==> config.mk <==
export PLATFORM = asap7
export DESIGN_NAME = line_read_unit
export DESIGN_NICKNAME = d
export VERILOG_FILES = /design/src/rtl/cache_read_pkg.sv /design/src/rtl/line_assembler.sv /design/src/rtl/line_read_unit.sv
export SDC_FILE = /design/constraint.sdc
export NUM_CORES = 1
export LEC_CHECK = 0
export BUFFER_PORTS_ARGS = -buffer_cell BUFx2_ASAP7_75t_R
export CAP_MARGIN = 20
export CORE_AREA = 1 1 31 31.2
export CORNER = TC
export CTS_CLUSTER_DIAMETER = 30
export DETAILED_ROUTE_END_ITERATION = 8
export DIE_AREA = 0 0 32 32.2
export GPL_ROUTABILITY_DRIVEN = 0
export SLEW_MARGIN = 25
export SYNTH_ARGS = -nofsm -noshare
export SYNTH_HDL_FRONTEND = slang
export SYNTH_SLANG_ARGS = --single-unit
==> constraint.sdc <==
# times in ps, capacitances in fF
create_clock -name clk -period 2490 [get_ports clk]
set_clock_uncertainty 5 [all_clocks]
set_input_delay 747 -clock clk [delete_from_list [all_inputs] [get_ports clk]]
set_output_delay 747 -clock clk [all_outputs]
set_load 5 [all_outputs]
==> src/rtl/cache_read_pkg.sv <==
// Shared types and constants for the L1 cache read-side datapath.
package cache_read_pkg;

  localparam int LINE_BITS = 256;
  localparam int BEAT_BITS = 64;
  localparam int NUM_BEATS = 4;
  localparam int WORD_BITS = 32;

  localparam logic [31:0] LINE_ALIGN_MASK = 32'hFFFF_FFE0;

  typedef enum logic [1:0] {
    IDLE  = 2'd0,
    FETCH = 2'd1,
    FILL  = 2'd2,
    RESP  = 2'd3
  } state_t;

  function automatic logic [31:0] line_base(input logic [31:0] addr);
    return addr & LINE_ALIGN_MASK;
  endfunction

endpackage

==> src/rtl/line_assembler.sv <==
// Collects burst beats into a cache line, or loads a whole line at once on a hit.
module line_assembler
  import cache_read_pkg::*;
(
  input  logic                 clk,
  input  logic                 rst,
  input  logic                 clear,
  input  logic                 load_line,
  input  logic [LINE_BITS-1:0] line_in,
  input  logic                 beat_valid,
  input  logic [BEAT_BITS-1:0] beat_data,
  output logic [LINE_BITS-1:0] line_q,
  output logic                 last_beat
);

  logic [1:0] beat_cnt;

  assign last_beat = beat_valid && (beat_cnt == 2'(NUM_BEATS - 1));

  // Saturates on the final beat; the next burst clears it on FETCH entry.
  always_ff @(posedge clk or posedge rst) begin
    if (rst) begin
      beat_cnt <= '0;
    end else if (clear) begin
      beat_cnt <= '0;
    end else if (beat_valid && !last_beat) begin
      beat_cnt <= beat_cnt + 2'd1;
    end
  end

  for (genvar gi = 0; gi < NUM_BEATS; gi++) begin : g_beat
    logic [BEAT_BITS-1:0] beat_reg;

    always_ff @(posedge clk or posedge rst) begin
      if (rst) begin
        beat_reg <= '0;
      end else if (load_line) begin
        beat_reg <= line_in[gi*BEAT_BITS +: BEAT_BITS];
      end else if (beat_valid && (beat_cnt == 2'(gi))) begin
        beat_reg <= beat_data;
      end
    end

    assign line_q[gi*BEAT_BITS +: BEAT_BITS] = beat_reg;
  end

endmodule

==> src/rtl/line_read_unit.sv <==
// Load path of the L1 cache: returns a word from the hitting way, or fetches and fills the line first.
module line_read_unit
  import cache_read_pkg::*;
(
  input  logic                 clk,
  input  logic                 rst,
  input  logic                 mem_read,
  input  logic [31:0]          mem_address,
  input  logic                 hit,
  input  logic                 hit_way,
  input  logic [LINE_BITS-1:0] data_1,
  input  logic [LINE_BITS-1:0] data_2,
  output logic [31:0]          mem_rdata,
  output logic                 mem_resp,
  output logic                 pmem_read,
  output logic [31:0]          pmem_address,
  input  logic [BEAT_BITS-1:0] pmem_rdata,
  input  logic                 pmem_resp,
  output logic [LINE_BITS-1:0] fill_line,
  output logic                 fill_valid
);

  state_t               state_reg;
  state_t               state_next;
  logic [31:0]          addr_q;
  logic [LINE_BITS-1:0] line_q;
  logic                 last_beat;
  logic                 accept;
  logic                 load_line;
  logic                 clear;
  logic                 beat_valid;

  assign accept     = (state_reg == IDLE) && mem_read;
  assign load_line  = accept && hit;
  assign clear      = accept && !hit;
  assign beat_valid = (state_reg == FETCH) && pmem_resp;

  line_assembler u_assembler (
    .clk        (clk),
    .rst        (rst),
    .clear      (clear),
    .load_line  (load_line),
    .line_in    (hit_way ? data_2 : data_1),
    .beat_valid (beat_valid),
    .beat_data  (pmem_rdata),
    .line_q     (line_q),
    .last_beat  (last_beat)
  );

  always_ff @(posedge clk or posedge rst) begin
    if (rst) begin
      addr_q <= '0;
    end else if (accept) begin
      addr_q <= mem_address;
    end
  end

  always_ff @(posedge clk or posedge rst) begin
    if (rst) begin
      state_reg <= IDLE;
    end else begin
      state_reg <= state_next;
    end
  end

  always_comb begin
    state_next = state_reg;
    case (state_reg)
      IDLE:    if (mem_read) state_next = hit ? RESP : FETCH;
      FETCH:   if (last_beat) state_next = FILL;
      FILL:    state_next = RESP;
      RESP:    state_next = IDLE;
      default: state_next = IDLE;
    endcase
  end

  // Outputs depend only on registered state so mem_read never reaches mem_resp combinationally.
  always_comb begin
    mem_resp     = 1'b0;
    mem_rdata    = '0;
    pmem_read    = 1'b0;
    pmem_address = '0;
    fill_valid   = 1'b0;
    fill_line    = '0;
    case (state_reg)
      FETCH: begin
        pmem_read    = 1'b1;
        pmem_address = line_base(addr_q);
      end
      FILL: begin
        fill_valid = 1'b1;
        fill_line  = line_q;
      end
      RESP: begin
        mem_resp  = 1'b1;
        mem_rdata = line_q[{addr_q[4:2], 5'b0} +: WORD_BITS];
      end
      default: ;
    endcase
  end

endmodule

==> metrics.log, run 1 <==
INFO  metric layout.cells.most_common_list = BUFx2_ASAP7_75t_R, AO21x1_ASAP7_75t_R, NOR2x1_ASAP7_75t_R, AND2x2_ASAP7_75t_R
INFO  metric min_from = u_assembler.beat_cnt[1]
INFO  metric cts_sinks = 290
INFO  metric critPathSlowestCell = NAND2x1_ASAP7_75t_R
INFO  metric hold_path_depth = 1
INFO  metric max_cap_viol_count = 0
INFO  metric power_switching_share = 0.4450
INFO  metric power_frac_seq = 0.300
INFO  metric grt_setup_unrepaired = no
INFO  metric sequential_cell_area = 109.9 um^2
INFO  metric combinationalPowerShare = 0.595
INFO  metric clock_latency = 94 ps
INFO  metric detailroute.wirelength.m4 = 1840 um
INFO  metric post_drt_wl_per_cell = 3.559 um
INFO  metric nNetsFinal = 4251
INFO  metric worst_setup_path_start_kind = register
INFO  metric flow.area_growth_from_synthesis = 25.71%
INFO  metric die_width = 32 um
INFO  metric layout.cells.most_common = BUFx2_ASAP7_75t_R
INFO  metric fillCellCount = 5175
INFO  metric grt_max_degree = 172
INFO  metric slew_viol_final = 0
INFO  metric worstPathCellList = INVx2, NAND2x1, BUFx6f, BUFx24, BUFx24, NOR2x1, BUFx2
INFO  metric cellPowerDensity = 2647 nW/um^2
INFO  metric worst_ir_drop_vdd = 1.150 mV
INFO  metric die_area = 1030 um^2
INFO  metric final-hold-violation-count = 0
INFO  metric dp_worst_setup_slack = 1214 ps
INFO  metric drt_iter0_markers = 816
INFO  metric timing.final.setup_violations = 0
INFO  metric tightestPinTransition = 255.6 ps
INFO  metric diodes = 0
INFO  metric timing.hold.worst.class = register to register
INFO  metric core_region_area = 898.2 um^2
INFO  metric drive_above_1_share = 0.4745
INFO  metric cts_inserted_buffers = 19
INFO  metric power.static_leakage = 332.7 nW
INFO  metric crit_path_frequent_cell = BUFx24_ASAP7_75t_R
INFO  metric power_report.internal_total = 0.6091 mW
INFO  metric globalRouteTotalUtil = 0.1551
INFO  metric ys_ff_latch = 290
INFO  metric postRouteWirelength = 13980 um
INFO  metric yosys_warnings = 1
INFO  metric synth.lib_cells_used.distinct = 36
INFO  metric via_count_of_the_first_global_routing_pass = 26880
INFO  metric synth_top_area_cell = DFFASRHQNx1_ASAP7_75t_R
INFO  metric cell_area_after_synthesis = 330.0 um^2
INFO  metric signal_arrival_time_at_the_worst_endpoint = 650 ps
INFO  metric result_of_the_run = completed
INFO  metric maximum_number_of_buffers_from_clock_root_to_sink = 3
INFO  metric rrSetupSlack = 1963 ps
INFO  metric routed-via-count = 30930
INFO  metric overflow = 0
INFO  metric drt-m2-wl = 4537 um
INFO  metric tritoncts_clock_tree = done
INFO  metric wl_m3 = 6799 um
INFO  metric numPortBuffers = 929
INFO  metric postRouteAntennaNets = 0
INFO  metric timing.slew.headroom = 0.2011
INFO  metric syn-instance-count = 2608
INFO  metric drc_errors = 0
INFO  metric largest_reg_flops = 256
INFO  metric cp-startpoint = state_reg[1]
INFO  metric cp_capture_type = primary output
INFO  metric post_synth_main_area_contributors = DFFASRHQNx1_ASAP7_75t_R, AO21x1_ASAP7_75t_R, NOR2x1_ASAP7_75t_R, OA22x2_ASAP7_75t_R, AND2x2_ASAP7_75t_R
INFO  metric worst_path_largest_cell_delay = 131 ps
INFO  metric post-dp-hpwl = 10510 um
INFO  metric maximum_fanout_encountered_on_the_critical_timing_path = 41
INFO  metric row_count = 111
INFO  metric timing.final.ws_setup = 1088 ps
INFO  metric timing.fmax = 713.3 MHz
INFO  metric ios = 937
INFO  metric worst-endpoint-required = 1738 ps
INFO  metric setup.worst_path.class = register to primary output
INFO  metric drt_first_pass_iters = 4
INFO  metric final.setup.tns = 0 ps
INFO  metric clock_power_share = 0.106
INFO  metric min_to = u_assembler.beat_cnt[1]
INFO  metric start_util = 0.3674
INFO  metric rr_endpoint = u_assembler.g_beat[3].beat_reg[33]
INFO  metric cts.repair_timing.setup_buffer_count = 0
INFO  metric post-route-min-period = 1402 ps
INFO  metric synth_area_per_cell = 0.1265 um^2
INFO  metric yosysSeqAreaShare = 0.3331
INFO  metric cts_hold_repair_buffers = 0
INFO  metric multi_input_area = 194.5 um^2
INFO  metric r2r-start = state_reg[0]
INFO  metric cts.clk_slew.worst_paths = 19 ps
INFO  metric htreeDepth = 1
INFO  metric r2r.worst_path.cells = 7
INFO  metric die_h = 32.20 um
INFO  metric min_period_over_period = 0.5630
INFO  metric power.switching = 0.4886 mW
INFO  metric cts_root_buf = BUFx8_ASAP7_75t_R
INFO  metric grt_first_pass_wirelength = 18980 um
INFO  metric synthDominantCellAreaShare = 0.3331
INFO  metric drt-vias-per-instance = 7.874
INFO  metric cts_resized = 0
-- critical path, delay by kind of cell, from the launching register on --
kind / cells / cell delay, ps
buffers and inverters: 5 / 236
and+or+nand+nor: 2 / 153
DFF: 1 / 90
-- logic make-up after synthesis --
| family | after synthesis | share of synthesized area |
|---|---|---|
| AND/OR/NAND/NOR | 1005 | 0.2678 |
| buffers and inverters | 317 | 0.07731 |
| AO/OA/AOI/OAI | 994 | 0.3215 |
| flip-flops | 290 | 0.3331 |
| other | 2 | 0.0002651 |
-- synth_stat cells --
cell,instances
NAND2x1_ASAP7_75t_R,64
OA22x2_ASAP7_75t_R,220
OR2x2_ASAP7_75t_R,1
TIELOx1_ASAP7_75t_R,1
INVx3_ASAP7_75t_R,1
AND3x1_ASAP7_75t_R,36
AND5x1_ASAP7_75t_R,1
NOR2x1_ASAP7_75t_R,470
BUFx2_ASAP7_75t_R,179
BUFx12f_ASAP7_75t_R,1
AND2x4_ASAP7_75t_R,1
AND2x2_ASAP7_75t_R,354
BUFx8_ASAP7_75t_R,14
INVx2_ASAP7_75t_R,2
AOI22x1_ASAP7_75t_R,32
OA211x2_ASAP7_75t_R,100
OA21x2_ASAP7_75t_R,30
OR5x1_ASAP7_75t_R,1
TIEHIx1_ASAP7_75t_R,1
OAI21x1_ASAP7_75t_R,34
AO21x1_ASAP7_75t_R,576
NAND3x1_ASAP7_75t_R,1
AND4x2_ASAP7_75t_R,1
OR3x1_ASAP7_75t_R,72
BUFx4f_ASAP7_75t_R,10
AND4x1_ASAP7_75t_R,1
INVx1_ASAP7_75t_R,45
BUFx5_ASAP7_75t_R,3
AOI211x1_ASAP7_75t_R,1
AND5x2_ASAP7_75t_R,1
BUFx4_ASAP7_75t_R,1
BUFx3_ASAP7_75t_R,50
AND3x2_ASAP7_75t_R,1
AOI21x1_ASAP7_75t_R,1
DFFASRHQNx1_ASAP7_75t_R,290
BUFx6f_ASAP7_75t_R,11
-- layout make-up --
class                   instances  share of cell area
clock buffers                  26             0.01662
clock inverters                 8            0.001933
inverters                      48            0.005483
multi-input cells            1999              0.4688
flip-flops and latches        290              0.2650
well taps                     278             0.01954
tie cells                     295             0.03110
repair buffers                984              0.1915
-- worst max-delay path by stage --
stage	to	slack, ps	cells past startpoint
4_1_cts	fill_line[178]	1107	5
5_1_grt	fill_line[23]	1076	7
6_report	fill_line[23]	1088	7
3_3_place_gp	fill_line[178]	1217	5
3_5_place_dp	fill_line[178]	1214	5
2_1_floorplan	addr_q[10]	935	1
-- per-stage QoR --
step / total power, mW / area, um^2 / instances / utilization / hold slack [ps]
CTS: 1.088 / 408.9 / 3912 / 0.4553 / 55.87
global placement: 0.9686 / 399.2 / 3872 / 0.4444 / 55.67
detailed placement: 0.9730 / 401.2 / 3878 / 0.4467 / 56.34
finish: 1.098 / 414.9 / 3928 / 0.4619 / 55.32
floorplan: 0.8343 / 342.8 / 2901 / - / 53.69
global route: 1.129 / 414.9 / 3928 / 0.4619 / 57.68
-- routing by layer --
| layer | up-vias | part of all wire | track usage |
|---|---|---|---|
| M5 | 8 | 0.057 | 0.04836 |
| M4 | 586 | 0.13 | 0.06709 |
| M3 | 2560 | 0.49 | 0.3254 |
| M1 | 10750 | - | - |
| M7 | - | 0.00036 | 0 |
| M6 | 2 | 0 | 0 |
| M2 | 17030 | 0.32 | 0.3163 |
-- power by group through the flow --
stage	registers (mW)	clock network, mW	logic, mW
final	0.329	0.116	0.653
after global routing	0.333	0.121	0.675
after CTS	0.328	0.117	0.643
after detailed placement	0.331	0	0.642
after global placement	0.331	0	0.637
after floorplan	0.321	0	0.514
Note: power is estimated with default switching activity, not from simulation.
==> run 2, diff against run 1 <==
ABC_AREA = 1   (was not set)
CORE_AREA = 1 1 31.1 31.3   (was 1 1 31 31.2)
DIE_AREA = 0 0 32.1 32.3   (was 0 0 32 32.2)
PLACE_DENSITY = 0.72   (was not set)
clock period = 1261 ps   (was 2490 ps; I/O delays follow)
==> metrics.log, run 2 <==
INFO  metric result_of_the_run = completed
INFO  metric yosys_warnings = 1 (unchanged)
INFO  metric dp_worst_setup_slack = 327.7 ps (-886.6 ps)
INFO  metric timing.slew.headroom = 0.1969 (-0.004189)
INFO  metric cell_area_after_synthesis = 390.3 um^2 (+18%)
INFO  metric final.setup.tns = 0 ps (unchanged)
INFO  metric diodes = 0 (unchanged)
INFO  metric p_total = 2.472 mW (+130%)
INFO  metric worst-endpoint-required = 878 ps (-860 ps)
INFO  metric postRouteWirelength = 14730 um (+5.3%)
INFO  metric ios = 937 (unchanged)
INFO  metric power.switching = 1.260 mW (+160%)
INFO  metric cpLargestDelayFamily = buffers and inverters
INFO  metric critical_path.n_buffers_inverters = 4 (-1)
INFO  metric cts.clk_slew.worst_paths = 20 ps (about the same)
INFO  metric layout.cells.non_filler = 4513 (+15%)
INFO  metric synth.lib_cells_used.distinct = 23 (-36%)
INFO  metric routed-via-count = 35030 (+13%)
INFO  metric timing.hold.worst.class = register to register
INFO  metric syn-instance-count = 3236 (+24%)
INFO  metric timing.final.setup_violations = 0 (unchanged)
INFO  metric drive_above_1_share = 0.3148 (-0.1598)
INFO  metric grt_max_degree = 195 (+13%)
INFO  metric globalRouteTotalUtil = 0.1639 (+0.008765)
INFO  metric cts_resized = 0 (unchanged)
INFO  metric postLayoutCoreUtil = 0.5337 (+0.07179)
INFO  metric clock_latency = 92 ps (-2 ps)
INFO  metric numPortBuffers = 929 (unchanged)
INFO  metric maximum_number_of_buffers_from_clock_root_to_sink = 3 (unchanged)
INFO  metric overflow = 0 (unchanged)
INFO  metric critPathSlowestCell = DFFASRHQNx1_ASAP7_75t_R
INFO  metric worst_ir_drop_vdd = 1.794 mV (+56%)
INFO  metric post-dp-hpwl = 11220 um (+6.8%)
INFO  metric min_period_over_period = 0.7537
INFO  metric signal_arrival_time_at_the_worst_endpoint = 567 ps (-83 ps)
INFO  metric nNetsFinal = 4838 (+14%)
INFO  metric ys_async_sr_fraction = 1.000 (unchanged)
INFO  metric postRouteAntennaNets = 0 (unchanged)
INFO  metric setup.worst_path.class = register to primary output
INFO  metric cts_hold_repair_buffers = 0 (unchanged)
INFO  metric drt_first_pass_iters = 6 (+2)
INFO  metric post-route-min-period = 950.4 ps
INFO  metric worst_path_largest_cell_delay = 74 ps (-57 ps)
INFO  metric timing.final.ws_setup = 310.6 ps (-777.5 ps)
INFO  metric wl_m3 = 7420 um (+9.1%)
INFO  metric start_util = 0.4338 (+0.06636)
INFO  metric power_switching_share = 0.5097 (+0.06475)
INFO  metric flow.area_growth_from_synthesis = 23.03%
INFO  metric drt_iter0_markers = 722 (-12%)
INFO  metric yosysSeqAreaShare = 0.2816 (-0.05146)
INFO  metric grt_setup_unrepaired = no
INFO  metric ys_ff_latch = 290 (unchanged)
INFO  metric post_drt_wl_per_cell = 3.263 um (-8.3%)
INFO  metric via_count_of_the_first_global_routing_pass = 31250 (+16%)
INFO  metric power.static_leakage = 358.6 nW (+7.8%)
INFO  metric layout.cells.most_common = BUFx2_ASAP7_75t_R
INFO  metric detailroute.wirelength.m4 = 2059 um (+12%)
INFO  metric tritoncts_clock_tree = done
INFO  metric grt_first_pass_wirelength = 20470 um (+7.8%)
INFO  metric synth_area_per_cell = 0.1206 um^2 (-4.7%)
INFO  metric drt-vias-per-instance = 7.762 (-1.4%)
INFO  metric die_area = 1037 um^2 (+0.62%)
INFO  metric synth_top_area_cell = DFFASRHQNx1_ASAP7_75t_R
INFO  metric row_count = 111 (unchanged)
INFO  metric cts_inserted_buffers = 19 (unchanged)
INFO  metric fillCellCount = 5005 (-3.3%)
INFO  metric synthDominantCellAreaShare = 0.2816 (-0.05146)
INFO  metric tightestPinTransition = 257.0 ps (+1.341 ps)
INFO  metric max_cap_viol_count = 0 (unchanged)
INFO  metric cp_capture_type = primary output
INFO  metric core_region_area = 899.8 um^2 (+0.18%)
INFO  metric power_report.internal_total = 1.212 mW (+99%)
INFO  metric die_h = 32.30 um (+0.31%)
INFO  metric maximum_fanout_encountered_on_the_critical_timing_path = 73 (+78%)
INFO  metric worst_hold_slack = 71.62 ps (+16.30 ps)
INFO  metric cts_root_buf = BUFx8_ASAP7_75t_R
INFO  metric cts_sinks = 290 (unchanged)
INFO  metric cts.repair_timing.setup_buffer_count = 0 (unchanged)
INFO  metric synth_common_cells = AOI21x1_ASAP7_75t_R, AO21x1_ASAP7_75t_R, INVx1_ASAP7_75t_R
INFO  metric htreeDepth = 1 (unchanged)
INFO  metric die_width = 32.10 um (+0.31%)
INFO  metric power_frac_seq = 0.229 (-0.071)
INFO  metric finish.instance_area = 480.2 um^2 (+16%)
INFO  metric post_synth_main_area_contributors = DFFASRHQNx1_ASAP7_75t_R, AOI21x1_ASAP7_75t_R, NOR3x1_ASAP7_75t_R, AO21x1_ASAP7_75t_R, OAI21x1_ASAP7_75t_R
INFO  metric drc_errors = 0 (unchanged)
INFO  metric largest_reg_flops = 256 (unchanged)
INFO  metric drt-m2-wl = 4294 um (-5.4%)
INFO  metric slew_viol_final = 0 (unchanged)
INFO  metric layout.cells.most_common_list = BUFx2_ASAP7_75t_R, AOI21x1_ASAP7_75t_R, AO21x1_ASAP7_75t_R, INVx1_ASAP7_75t_R
INFO  metric combinationalPowerShare = 0.679 (+0.084)
INFO  metric clock_power_share = 0.092 (-0.014)
INFO  metric worst_setup_path_start_kind = register
INFO  metric placed_cells_incl_taps = 4456 (+15%)
INFO  metric synth_most_common_cell = AOI21x1_ASAP7_75t_R
INFO  metric cellPowerDensity = 5148 nW/um^2 (+95%)
INFO  metric synth_flop_cell = DFFASRHQNx1_ASAP7_75t_R
INFO  metric timing.fmax = 1052 MHz
INFO  metric final-hold-violation-count = 0 (unchanged)
INFO  metric worstPathCellList = BUFx3, BUFx10, BUFx24, AND2x2, AOI211x1, OAI21x1, NOR2x1, BUFx2
INFO  metric place_area = 462.1 um^2 (+15%)
[run 2: changes by cell type after synthesis, sizes merged, moves of 68 or more]
cell,delta
AND3,+246
AO21,-194
AOI21,+480
INV,+318
NAND2,+68
NOR2,-301
NOR3,+258
OA211,-100
OA22,-220
OAI21,+192
OR3,-72
[run 2: power by group through the flow]
stage	clock, mW	combinational (mW)	sequential (mW)
3_5_place_dp	0	1.62	0.574
3_3_place_gp	0	1.61	0.571
6_report	0.227	1.68	0.567
5_1_grt	0.235	1.74	0.574
2_1_floorplan	0	1.30	0.565
4_1_cts	0.227	1.63	0.567
[run 2: cells by family after synthesis]
kind of cell | Yosys count | share of synthesized area
AND/OR/NAND/NOR | 1132 | 0.3029
AO/OA/AOI/OAI | 1125 | 0.3125
flip-flops | 290 | 0.2816
buffers and inverters | 687 | 0.1027
other | 2 | 0.0002241
[run 2: final timing paths]
| check | slack, ps | to | cells after the start | from |
|---|---|---|---|---|
| setup / recovery | 311 | mem_rdata[6] | 8 | addr_q[2] |
| hold / removal | 72 | u_assembler.g_beat[3].beat_reg[20] | 3 | u_assembler.g_beat[3].beat_reg[20] |
| setup reg to reg | 630 | u_assembler.g_beat[0].beat_reg[57] | 8 | state_reg[0] |
| hold reg to reg | 72 | u_assembler.g_beat[3].beat_reg[20] | 3 | u_assembler.g_beat[3].beat_reg[20] |
| max in group asynchronous | 710 | u_assembler.g_beat[3].beat_reg[31] | 6 | rst |
| min in group asynchronous | 281 | u_assembler.g_beat[1].beat_reg[44] | 2 | rst |
[run 2: worst register-to-register path, delay by kind of cell (launching register included)]
family | cells | stage delay (ps)
simple gates | 2 | 132
compound gates | 2 | 70
flops | 1 | 86
buf+inv | 4 | 320
[run 2: area by class of cell]
type                            instances  area (um^2)  area share
Timing Repair Buffer                  995        85.10      0.1772
Multi-Input combinational cell       2257        240.2      0.5002
Clock buffer                           27        7.071     0.01473
Inverter                              366        16.40     0.03416
Sequential cell                       290        109.9      0.2289
Clock inverter                          5       0.4666   0.0009716
Tap cell                              278        8.106     0.01688
Tie cell                              295        12.90     0.02687
[run 2: per-layer routing]
| metal | vias to the layer above | global-route usage |
|---|---|---|
| M5 | 4 | 0.05609 |
| M1 | 12410 | - |
| M4 | 640 | 0.06034 |
| M6 | 2 | 0 |
| M2 | 18920 | 0.3283 |
| M7 | - | 0 |
| M3 | 3061 | 0.3537 |
==> run 3, diff against run 2 <==
CORE_AREA = 1 1 31.4 31.6   (was 1 1 31.1 31.3)
DIE_AREA = 0 0 32.4 32.6   (was 0 0 32.1 32.3)
PLACE_DENSITY = 0.69   (was 0.72)
clock period = 962 ps   (was 1261 ps; I/O delays follow)
==> metrics.log, run 3 (synthesized netlist as in run 2, its figures left out) <==
INFO  metric cp_capture_type = primary output
INFO  metric cts_sinks = 290 (unchanged)
INFO  metric die_h = 32.60 um (+0.93%)
INFO  metric cellPowerDensity = 6733 nW/um^2 (+31%)
INFO  metric flow.area_growth_from_synthesis = 22.43%
INFO  metric worst_path_largest_cell_delay = 79 ps (+5 ps)
INFO  metric die_width = 32.40 um (+0.93%)
INFO  metric sequential_cell_area = 109.9 um^2 (unchanged)
INFO  metric worst_setup_path_start_kind = register
INFO  metric setup.worst_path.class = register to primary output
INFO  metric fillCellCount = 5253 (+5.0%)
INFO  metric numPortBuffers = 929 (unchanged)
INFO  metric signal_arrival_time_at_the_worst_endpoint = 524 ps (-43 ps)
INFO  metric diodes = 0 (unchanged)
INFO  metric min_period_over_period = 0.8502
INFO  metric timing.final.setup_violations = 0 (unchanged)
INFO  metric cts_hold_repair_buffers = 0 (unchanged)
INFO  metric cts.repair_timing.setup_buffer_count = 0 (unchanged)
INFO  metric timing.slew.headroom = 0.06977 (-0.1272)
INFO  metric cts_resized = 0 (unchanged)
INFO  metric cts_root_buf = BUFx8_ASAP7_75t_R
INFO  metric grt_setup_unrepaired = no
INFO  metric post-route-min-period = 817.9 ps
INFO  metric layout.cells.most_common_list = BUFx2_ASAP7_75t_R, AOI21x1_ASAP7_75t_R, AO21x1_ASAP7_75t_R, INVx1_ASAP7_75t_R
INFO  metric postRouteAntennaNets = 0 (unchanged)
INFO  metric htreeDepth = 1 (unchanged)
INFO  metric timing.fmax = 1223 MHz
INFO  metric tightestPinTransition = 297.7 ps (+40.69 ps)
INFO  metric drive_above_1_share = 0.3143 (-0.0004858)
INFO  metric placed_cells_incl_taps = 4463 (+0.16%)
INFO  metric largest_reg_flops = 256 (unchanged)
INFO  metric start_util = 0.4216 (-0.01223)
INFO  metric row_count = 113 (+1.8%)
INFO  metric globalRouteTotalUtil = 0.1619 (-0.001975)
INFO  metric multi_input_area = 240.2 um^2 (unchanged)
INFO  metric worstPathCellList = BUFx10, BUFx24, AO21x1, OAI21x1, OAI21x1, NOR2x1, BUFx2
INFO  metric via_count_of_the_first_global_routing_pass = 31070 (-0.58%)
INFO  metric die_area = 1056 um^2 (+1.9%)
INFO  metric power.static_leakage = 355.1 nW (-0.99%)
INFO  metric postRouteWirelength = 14760 um (+0.23%)
INFO  metric crit_path_frequent_cell = OAI21x1_ASAP7_75t_R
INFO  metric critPathSlowestCell = DFFASRHQNx1_ASAP7_75t_R
INFO  metric grt_first_pass_wirelength = 20560 um (+0.48%)
INFO  metric routed-via-count = 34810 (-0.63%)
INFO  metric maximum_number_of_buffers_from_clock_root_to_sink = 3 (unchanged)
INFO  metric postLayoutCoreUtil = 0.5161 (-0.01756)
INFO  metric final-hold-violation-count = 0 (unchanged)
INFO  metric drt-vias-per-instance = 7.710 (-0.67%)
INFO  metric cts_inserted_buffers = 19 (unchanged)
INFO  metric cts.clk_slew.worst_paths = 17 ps (-3 ps)
INFO  metric max_cap_viol_count = 0 (unchanged)
INFO  metric post-dp-hpwl = 11340 um (+1.1%)
INFO  metric layout.cells.non_filler = 4515 (+0.044%)
INFO  metric core_region_area = 925.9 um^2 (+2.9%)
INFO  metric overflow = 0 (unchanged)
INFO  metric maximum_fanout_encountered_on_the_critical_timing_path = 72 (-1.4%)
INFO  metric timing.hold.worst.class = register to register
INFO  metric layout.cells.most_common = BUFx2_ASAP7_75t_R
INFO  metric final.setup.tns = 0 ps (unchanged)
INFO  metric grt_max_degree = 136 (-30%)
INFO  metric slew_viol_final = 0 (unchanged)
INFO  metric drc_errors = 0 (unchanged)
INFO  metric worst-endpoint-required = 668 ps (-209 ps)
INFO  metric worst_ir_drop_vdd = 2.125 mV (+18%)
INFO  metric result_of_the_run = completed
INFO  metric drt_iter0_markers = 811 (+12%)
INFO  metric clock_latency = 90 ps (about the same)
INFO  metric nNetsFinal = 4837 (-0.021%)
INFO  metric post_drt_wl_per_cell = 3.269 um (+0.19%)
INFO  metric tritoncts_clock_tree = done
INFO  metric ios = 937 (unchanged)
INFO  metric drt_first_pass_iters = 4 (-2)
[run 3: cell types whose count changed in the layout (fill, tap and decap cells not counted), sizes merged]
| cell | before | now |
|---|---|---|
| BUF | 1022 | 1021 |
| INV | 371 | 369 |
[run 3: final cells by class]
class                      instances  area share
multi-input combinational       2257      0.5027
clock inverter                     3   0.0004882
inverter                         366     0.03445
sequential                       290      0.2300
tie                              295     0.02700
clock buffer                      27     0.01468
tap                              283     0.01727
timing repair buffer             994      0.1734
[run 3: metrics by stage]
stage                     setup WS (ps)  power (mW)  cell area (um^2)  hold WS [ps]
final                             144.1       3.218             477.9         72.00
after global routing              161.5       3.319             477.9         73.87
after CTS                         225.8       3.162             468.7         71.65
after detailed placement          218.2       2.874             461.5         71.64
after global placement            221.7       2.857             460.8         71.08
after floorplan                   275.2       2.437             403.2         68.85
[run 3: per-layer routing]
metal | vias up | track usage | wire (um) | part of all wire
M1 | 12400 | - | - | -
M2 | 18870 | 0.3241 | 4449 | 0.30
M3 | 2857 | 0.3462 | 7414 | 0.50
M4 | 678 | 0.05966 | 1938 | 0.13
M5 | 0 | 0.05947 | 956 | 0.065
M6 | 0 | 0 | 0 | 0
M7 | - | 0 | 0 | 0
[run 3: final timing paths]
| check | start | to | slack (ps) | cells after the start |
|---|---|---|---|---|
| max in group asynchronous | rst | u_assembler.g_beat[1].beat_reg[26] | 540 | 4 |
| max | addr_q[2] | mem_rdata[1] | 144 | 7 |
| min in group asynchronous | rst | u_assembler.g_beat[0].beat_reg[10] | 204 | 2 |
| max reg2reg | state_reg[1] | u_assembler.g_beat[3].beat_reg[38] | 458 | 7 |
| min | u_assembler.g_beat[3].beat_reg[31] | u_assembler.g_beat[3].beat_reg[31] | 72 | 3 |
| min reg2reg | u_assembler.g_beat[3].beat_reg[31] | u_assembler.g_beat[3].beat_reg[31] | 72 | 3 |
[run 3: critical path: cells and delay by family (launching register included)]
family,cells,cell delay (ps)
and+or+nand+nor,1,23
AOI/OAI and AO/OA,3,82
DFF,1,79
buffers and inverters,3,140
[run 3: power by group]
part	switching (mW)	leakage, nW	internal (mW)	total (mW)
sequential	0.102	53.0	0.644	0.746
combinational	1.40	291	0.779	2.18
clock	0.138	11.0	0.153	0.291
